### src/rtl/collatz_pkg.sv
// rtl/collatz_pkg.sv - shared widths and sweep state encoding for the Collatz sweep controller
package collatz_pkg;

   localparam int BITS      = 32;
   localparam int CNT_BITS  = 16;
   localparam int WDOG_BITS = 20;

   typedef enum logic [2:0] {
      ST_IDLE,
      ST_LAUNCH,
      ST_WAIT,
      ST_UPDATE,
      ST_FINISH
   } sweep_state_t;

endpackage

### src/rtl/collatz_best_tracker.sv
// rtl/collatz_best_tracker.sv - running maximum of one value with the seed that produced it
// Strict greater-than, so on a tie the earlier seed is kept.
module collatz_best_tracker #(
   parameter int W = 32
) (
   input  logic         clk,
   input  logic         reset,
   input  logic         i_clr,
   input  logic         i_en,
   input  logic [W-1:0] i_val,
   input  logic [W-1:0] i_seed,
   output logic [W-1:0] o_val,
   output logic [W-1:0] o_seed
);

   logic [W-1:0] r_val;
   logic [W-1:0] r_seed;

   always_ff @(posedge clk) begin
      if (reset || i_clr) begin
         r_val  <= '0;
         r_seed <= '0;
      end else if (i_en && (i_val > r_val)) begin
         r_val  <= i_val;
         r_seed <= i_seed;
      end
   end

   assign o_val  = r_val;
   assign o_seed = r_seed;

endmodule

### src/rtl/collatz_sweep_ctrl.sv
// rtl/collatz_sweep_ctrl.sv - sweeps consecutive seeds through the Collatz engine and keeps the maxima
// One launch per seed, per-seed watchdog, abort path back to IDLE.
module collatz_sweep_ctrl #(
   parameter int BITS      = collatz_pkg::BITS,
   parameter int CNT_BITS  = collatz_pkg::CNT_BITS,
   parameter int WDOG_BITS = collatz_pkg::WDOG_BITS
) (
   input  logic                clk,
   input  logic                reset,
   input  logic [BITS-1:0]     i_cfg_start,
   input  logic [CNT_BITS-1:0] i_cfg_count,
   input  logic                i_go,
   input  logic                i_abort,
   output logic                o_busy,
   output logic                o_done,
   output logic                o_core_start,
   output logic                o_core_abort,
   output logic [BITS-1:0]     o_core_seed,
   input  logic                i_core_done,
   input  logic [BITS-1:0]     i_core_orbit_len,
   input  logic [BITS-1:0]     i_core_peak,
   output logic [BITS-1:0]     o_best_len,
   output logic [BITS-1:0]     o_best_seed,
   output logic [BITS-1:0]     o_peak_val,
   output logic [BITS-1:0]     o_peak_seed,
   output logic [CNT_BITS-1:0] o_seeds_done,
   output logic [CNT_BITS-1:0] o_timeout_cnt,
   output logic                o_wrapped
);
   import collatz_pkg::*;

   // Last count value before the limit: the limit-th WAIT cycle is the one that times out.
   localparam logic [WDOG_BITS-1:0] WDOG_LAST = ~WDOG_BITS'(1);

   sweep_state_t         r_state;
   sweep_state_t         w_next_state;
   logic [BITS-1:0]      r_seed;
   logic [BITS-1:0]      r_len;
   logic [BITS-1:0]      r_peak;
   logic [CNT_BITS-1:0]  r_remaining;
   logic [CNT_BITS-1:0]  r_seeds_done;
   logic [CNT_BITS-1:0]  r_timeout_cnt;
   logic [CNT_BITS-1:0]  w_rem_dec;
   logic [WDOG_BITS-1:0] r_wdog;
   logic                 r_fold;
   logic                 r_wrapped;
   logic                 r_core_abort;
   logic                 w_accept;
   logic                 w_timeout;
   logic                 w_seed_zero;
   logic                 w_seed_last;
   logic                 w_fold_en;

   assign w_accept    = (r_state == ST_IDLE) && i_go && !i_abort;
   assign w_timeout   = (r_state == ST_WAIT) && !i_core_done && (r_wdog == WDOG_LAST);
   assign w_seed_zero = (r_seed == '0);
   assign w_seed_last = (r_seed == '1);
   assign w_rem_dec   = r_remaining - 1'b1;
   assign w_fold_en   = (r_state == ST_UPDATE) && r_fold && !i_abort;

   always_comb begin
      w_next_state = r_state;
      case (r_state)
         ST_IDLE:   if (w_accept) w_next_state = (i_cfg_count == '0) ? ST_FINISH : ST_LAUNCH;
         ST_LAUNCH: w_next_state = w_seed_zero ? ST_UPDATE : ST_WAIT;
         ST_WAIT:   if (i_core_done || w_timeout) w_next_state = ST_UPDATE;
         ST_UPDATE: w_next_state = ((w_rem_dec == '0) || w_seed_last) ? ST_FINISH : ST_LAUNCH;
         ST_FINISH: w_next_state = ST_IDLE;
         default:   w_next_state = ST_IDLE;
      endcase
      if (i_abort && (r_state != ST_IDLE)) w_next_state = ST_IDLE;
   end

   always_ff @(posedge clk) begin
      if (reset) begin
         r_state       <= ST_IDLE;
         r_seed        <= '0;
         r_len         <= '0;
         r_peak        <= '0;
         r_remaining   <= '0;
         r_seeds_done  <= '0;
         r_timeout_cnt <= '0;
         r_wdog        <= '0;
         r_fold        <= 1'b0;
         r_wrapped     <= 1'b0;
         r_core_abort  <= 1'b0;
      end else begin
         r_state      <= w_next_state;
         r_core_abort <= (r_state == ST_WAIT) && (i_abort || w_timeout);
         r_fold       <= 1'b0;
         if (w_accept) begin
            r_seed        <= i_cfg_start;
            r_remaining   <= i_cfg_count;
            r_seeds_done  <= '0;
            r_timeout_cnt <= '0;
            r_wrapped     <= 1'b0;
         end else if (!i_abort) begin
            case (r_state)
               ST_LAUNCH: r_wdog <= '0;
               ST_WAIT: begin
                  r_wdog <= r_wdog + 1'b1;
                  // Engine outputs are only valid with core_done, so hold them for UPDATE.
                  if (i_core_done) begin
                     r_len  <= i_core_orbit_len;
                     r_peak <= i_core_peak;
                     r_fold <= 1'b1;
                  end else if (w_timeout) begin
                     r_timeout_cnt <= r_timeout_cnt + 1'b1;
                  end
               end
               ST_UPDATE: begin
                  r_seeds_done <= r_seeds_done + 1'b1;
                  r_remaining  <= w_rem_dec;
                  if (w_rem_dec != '0) begin
                     if (w_seed_last) r_wrapped <= 1'b1;
                     else             r_seed    <= r_seed + 1'b1;
                  end
               end
               default: ;
            endcase
         end
      end
   end

   collatz_best_tracker #(.W(BITS)) u_len_tracker (
      .clk    (clk),
      .reset  (reset),
      .i_clr  (w_accept),
      .i_en   (w_fold_en),
      .i_val  (r_len),
      .i_seed (r_seed),
      .o_val  (o_best_len),
      .o_seed (o_best_seed)
   );

   collatz_best_tracker #(.W(BITS)) u_peak_tracker (
      .clk    (clk),
      .reset  (reset),
      .i_clr  (w_accept),
      .i_en   (w_fold_en),
      .i_val  (r_peak),
      .i_seed (r_seed),
      .o_val  (o_peak_val),
      .o_seed (o_peak_seed)
   );

   assign o_busy        = (r_state != ST_IDLE);
   assign o_done        = (r_state == ST_FINISH) && !i_abort;
   assign o_core_start  = (r_state == ST_LAUNCH) && !w_seed_zero && !i_abort;
   assign o_core_abort  = r_core_abort;
   assign o_core_seed   = r_seed;
   assign o_seeds_done  = r_seeds_done;
   assign o_timeout_cnt = r_timeout_cnt;
   assign o_wrapped     = r_wrapped;

endmodule

### config.mk
export PLATFORM = asap7
export DESIGN_NAME = collatz_sweep_ctrl
export DESIGN_NICKNAME = d
export VERILOG_FILES = /design/src/rtl/collatz_pkg.sv /design/src/rtl/collatz_best_tracker.sv /design/src/rtl/collatz_sweep_ctrl.sv
export SDC_FILE = /design/constraint.sdc
export NUM_CORES = 1
export LEC_CHECK = 0
export ABC_AREA = 1
export BUFFER_PORTS_ARGS = -buffer_cell BUFx2_ASAP7_75t_R
export CORE_AREA = 1.2 1.2 32.9 39.5
export CORNER = TC
export CTS_BUF_LIST = BUFx16f_ASAP7_75t_R
export DETAILED_ROUTE_END_ITERATION = 8
export DIE_AREA = 0 0 34.1 40.7
export PLACE_DENSITY_LB_ADDON = 0.15
export SETUP_SLACK_MARGIN = 10.0
export SYNTH_ARGS = -nofsm -noshare
export SYNTH_HDL_FRONTEND = slang
export SYNTH_HIERARCHICAL = 1
export SYNTH_MINIMUM_KEEP_SIZE = 0
export SYNTH_SLANG_ARGS = --single-unit
export TNS_END_PERCENT = 10
### constraint.sdc
# times in ps, capacitances in fF
create_clock -name clk -period 680 [get_ports clk]
set_input_delay 34 -clock clk [delete_from_list [all_inputs] [get_ports clk]]
set_output_delay 34 -clock clk [all_outputs]
set_load 2 [all_outputs]
==> metrics, run 1 <==
crit path max-delay cell type DFFHQNx1; top_reg_cell synth DFFHQNx1; Mapped Cells 2123; clock latency on the worst-skew pair 78 ps; share of cells above drive strength 1 0.442; RR Startpoint r_remaining[0]; largest net degree at the start of global routing 89; Final Skew 7.50 ps; Clock Sinks 298; Detailed Routing Iterations Pass 1 3; M3 routed WL 3.15 mm; Syn Std Cell Area 276 um2; buffers added on ports 313; placed cell count 2708; global router's overall resource usage 0.0607; Reg2Reg Depth 12; worst hold start i_core_peak[28]; library cells used by synthesis 43; Max Cap Viol 0; gpl congestion 0.540; hold endpoint r_peak[28]; worst path required time 741 ps; CTS Buf Count 21; clk buf depth 3; post-CTS sizing 0; Worst Path Max Fanout 63; CTS tree done; grt ovf 0; M4 WL 600 um; IO Pins 314; Slew HR 0.216; final hold vios 0; crit-path cells NAND2x2 -> NOR2x2 -> NAND3x1 -> XOR2x1 -> NOR2x1 -> NAND2x1 -> NOR2x1 -> AOI21x1 -> AOI21x1 -> BUFx3 -> AND2x2 -> NOR2x2; VDD IR-drop max 2.10 mV; hold_buf cts 153; DRC 0; P per Cell Area 5080 nW/um2; Yosys top cell area share 0.315; Syn Area/Cell 0.130 um2; Post-CTS Setup Bufs 0; Tmin final 501 ps; synth warn 34; TNS Setup 0 ps; share of the clock period used by the worst path 0.737; Slew Limit Fails 0; worst path bufs/invs 1; DRT Wirelength 7.14 mm; WL/cell 2.46 um; setup slack, reg-to-reg 179 ps; Post-DP HPWL 5.39 mm; Worst-Margin Slew 251 ps; Commonest cells post-synth 346 x INVx1, 298 x DFFHQNx1, 203 x OAI21x1, 167 x NOR2x2, 164 x NAND2x1; Yosys top cell by area DFFHQNx1; Critical Path Start r_remaining[0]; Die Area 1390 um2; unrepaired setup endpoints after global routing no; die height 40.7 um; Synth async-reset ratio 0; Static Leak 321 nW; M2 wire length 3.25 mm; count leader, synth INVx1; Post-DRT Antenna Nets 0; Hold Crit Class input port to flop; Mapped Nets 2240; Synth-to-Final Area Change 15.0%; run status finished clean; clock root cell BUFx16f; antenna cells 0; vias in the first global route 18000; Finished Layout Cells 2898; synth top area cells DFFHQNx1 32%, NOR2x2 8.8%, OAI21x1 8.6%; CP endpoint kind flop; Via density 6.38; DR vias 18500; die width 34.1 um; crit-path leading delay family simple AND/OR/NAND/NOR gates; crit-path max cell delay 76 ps; row count 141; H-tree depth 1; CP arrival 562 ps; RR Endpoint o_core_seed[16]; post-synthesis sequential area ratio 0.315; first-pass GRT wire length 10.7 mm; Crit Path Category flop to flop; FMAX 1.99 GHz; Initial Utilization 0.229; Worst setup SP type flop; Setup Viol. Count Final 0; #FFs+latches synth 298; clk slew on worst S/H paths 15 ps; hold depth 3; fin nets 2648; Placeable Area 1200 um2; DR iter-0 viols 231
## state kept, by name, indices dropped and copies added (netlist names)
register / count
o_wrapped: 1
o_seeds_done: 16
u_peak_tracker/o_val: 32
u_len_tracker/o_val: 32
r_wdog: 20
o_core_abort: 1
r_len: 32
r_fold: 1
r_state: 3
u_len_tracker/o_seed: 32
u_peak_tracker/o_seed: 32
r_peak: 32
o_core_seed: 32
o_timeout_cnt: 16
r_remaining: 16
## worst max path at each step
stage / end / slack, ps / depth (start not counted)
2_1_floorplan: o_core_seed[12] / 296 / 12
3_3_place_gp: o_core_seed[6] / 197 / 8
3_5_place_dp: o_core_seed[3] / 190 / 8
4_1_cts: o_core_seed[3] / 189 / 7
5_1_grt: u_len_tracker/o_seed[22] / 157 / 10
6_report: o_core_seed[16] / 179 / 12
## cell usage in the layout, fill, tap and decap left out, types with 18 or more instances in the layout
master | synthesis | routed
AND2x2 | 98 | 98
AND2x4 | 127 | 127
AND3x1 | 58 | 58
AND4x1 | 19 | 19
AO21x1 | 56 | 56
AO32x1 | 18 | 18
AOI21x1 | 46 | 46
BUFx16f | 0 | 21
BUFx2 | 58 | 466
DFFHQNx1 | 298 | 298
INVx1 | 346 | 349
NAND2x1 | 164 | 164
NOR2x1 | 135 | 135
NOR2x2 | 167 | 167
OA211x2 | 66 | 66
OA21x2 | 35 | 35
OAI21x1 | 203 | 203
XNOR2x2 | 23 | 23
XOR2x2 | 32 | 32
## power breakdown
| part | internal, mW | leakage [nW] | total [mW] | switching (mW) |
|---|---|---|---|---|
| Sequential | 0.569 | 65.4 | 0.601 | 0.0323 |
| Clock | 0.220 | 11.7 | 0.431 | 0.211 |
| Combinational | 0.239 | 244 | 0.578 | 0.339 |
| Total | 1.03 | 321 | 1.61 | 0.582 |
## layer usage
layer	GRT usage	part of all wire
M7	0	0
M5	0.00926	0.019
M2	0.152	0.46
M3	0.114	0.44
M6	0	0
M4	0.0214	0.084
## cells by family after synthesis
| group | synth area share |
|---|---|
| xor gates and xnor gates | 0.0390 |
| adders and majority gates | 0.00667 |
| and+or+nand+nor | 0.344 |
| AOI/OAI and AO/OA | 0.191 |
| DFF | 0.315 |
| buffers and inverters | 0.103 |
## layout make-up
cell class,count,area (um2)
timing repair buffer,484,36.0
tap,353,10.3
clock inverter,16,1.22
multi-input combinational,1374,160
sequential,298,86.9
clock buffer,21,6.74
inverter,352,15.5
fill,5464,888
## metrics by stage
| stage | instance area, um2 | hold slack [ps] | util | setup WS [ps] | power, mW |
|---|---|---|---|---|---|
| after floorplan | 276 | 31.4 | - | 296 | 1.10 |
| after global placement | 298 | 53.3 | 0.247 | 197 | 1.19 |
| after detailed placement | 298 | 53.1 | 0.247 | 190 | 1.19 |
| after CTS | 317 | 0.360 | 0.263 | 189 | 1.63 |
| after global routing | 317 | 2.94 | 0.263 | 157 | 1.68 |
| final | 317 | 10.8 | 0.263 | 179 | 1.61 |
## worst reg2reg max path: stages (launching register included)
cell	delay (ps)
DFFHQNx1	76
NAND2x2	31
NOR2x2	28
NAND3x1	46
XOR2x1	41
NOR2x1	17
NAND2x1	15
NOR2x1	14
AOI21x1	23
AOI21x1	13
BUFx3	73
AND2x2	98
NOR2x2	11
Power figures use the tool's default switching activity.
==> run 2: changes to the inputs <==
Clock period 680 ps to 510 ps, I/O delays scaled along.
==> run 2 against run 1 <==
  * Combinational power rose by 35%
  * Sequential share of layout area fell by 0.50 points
  * Die area did not move
  * Final cell count rose by 2.1%
  * Setup slack got worse by 130 ps
  * Non-clock buffer count rose by 61
  * First-iteration DRC count rose by 17%
  * Clock skew rose by 2.0 ps
  * Sequential cell count did not move
  * Register-to-register slack got worse by 130 ps
  * Clock power rose by 44%
  * Cell area rose by 1.8%
  * Critical path type unchanged
==> metrics, run 2 (same netlist as run 1, synthesis figures left out) <==
run status finished clean; Die Area 1390 um2; DRT Wirelength 7.20 mm; Post-DP HPWL 5.57 mm; DR iter-0 viols 270; CTS Buf Count 21; most common cell after layout, fill and taps aside BUFx2; clock latency on the worst-skew pair 82 ps; row count 141; Power Total 2.20 mW; hold_buf cts 197; fin util 0.268; clk slew on worst S/H paths 17 ps; grt ovf 0; Placeable Area 1200 um2; most frequent cells in the layout 510 x BUFx2, 347 x INVx1, 298 x DFFHQNx1; clock root cell BUFx16f; Via density 6.37; fin nets 2709; Initial Utilization 0.229; clk buf depth 3; Crit Path Category flop to flop; Worst setup SP type flop; TNS Setup 0 ps; CP arrival 526 ps; first-pass GRT wire length 10.8 mm; share of cells above drive strength 1 0.456; Post-DRT Antenna Nets 0; DR vias 18800; post-CTS sizing 0; crit-path max cell delay 76 ps; share of the clock period used by the worst path 0.905; gpl congestion 0.535; CP endpoint kind flop; Detailed Routing Iterations Pass 1 4; die width 34.1 um; IO Pins 314; Clock Sinks 298; H-tree depth 1; P per Cell Area 6820 nW/um2; FMAX 2.17 GHz; Synth-to-Final Area Change 17.1%; DRC 0; VDD IR-drop max 3.22 mV; die height 40.7 um; Final Skew 9.53 ps; Hold Crit Class input port to flop; Setup Viol. Count Final 0; crit-path cells NAND2x2 -> NOR2x2 -> NAND3x1 -> XOR2x1 -> NOR2x1 -> NAND2x1 -> NOR2x1 -> AOI21x1 -> AOI21x1 -> BUFx10 -> AND2x2 -> NOR2x2; crit path max-delay cell type DFFHQNx1; Static Leak 329 nW; Slew HR 0.400; Slew Limit Fails 0; buffers added on ports 313; final hold vios 0; Worst Path Max Fanout 63; CTS tree done; WL/cell 2.43 um; Max Cap Viol 0; global router's overall resource usage 0.0614; worst path bufs/invs 1; Worst-Margin Slew 192 ps; antenna cells 0; crit-path leading delay family simple AND/OR/NAND/NOR gates; largest net degree at the start of global routing 64; vias in the first global route 18300; Tmin final 461 ps; Post-CTS Setup Bufs 0; Fin Hold WS 10.4 ps; worst path required time 574 ps; unrepaired setup endpoints after global routing no
[run 2: metrics by stage]
| step | std cells | worst slack [ps] | instance area (um2) |
|---|---|---|---|
| 3_5_place_dp | 2725 | 80.7 | 299 |
| 5_1_grt | 2958 | 41.0 | 323 |
| 6_report | 2958 | 48.6 | 323 |
| 4_1_cts | 2958 | 76.6 | 323 |
| 3_3_place_gp | 2725 | 81.8 | 299 |
| 2_1_floorplan | 2123 | 126 | 276 |
[run 2: worst paths after layout]
kind         cells past startpoint            start  slack [ps]         endpoint
max reg2reg                     12   r_remaining[0]          49  o_core_seed[13]
min reg2reg                      1       r_wdog[14]          53       r_wdog[14]
max                             12   r_remaining[0]          49  o_core_seed[13]
min                              5  i_cfg_start[23]          10  o_core_seed[23]
[run 2: worst reg2reg max path, delay by kind of cell (launching register included)]
kind	cells	stage delay [ps]
buffers and inverters	1	38
AO/OA/AOI/OAI	2	41
XOR/XNOR	1	41
flip-flops	1	76
AND/OR/NAND/NOR	8	248
[run 2: per-layer routing]
metal | vias to the layer above | GRT usage | wire length (um)
M7 | - | 0 | 0
M1 | 7617 | - | -
M5 | 0 | 0.00966 | 146
M2 | 10400 | 0.155 | 3330
M4 | 124 | 0.0201 | 565
M3 | 714 | 0.115 | 3160
M6 | 0 | 0 | 0
[run 2: cell type report]
| class | count | area [um2] |
|---|---|---|
| clock inverter | 12 | 1.11 |
| clock buffer | 24 | 7.70 |
| tap | 353 | 10.3 |
| fill | 5524 | 882 |
| inverter | 352 | 15.5 |
| timing repair buffer | 545 | 40.9 |
| multi-input combinational | 1374 | 160 |
| sequential | 298 | 86.9 |
[run 2: power breakdown]
part / internal, mW / switching, mW
clock: 0.332 / 0.290
combinational: 0.320 / 0.459
sequential: 0.758 / 0.0427
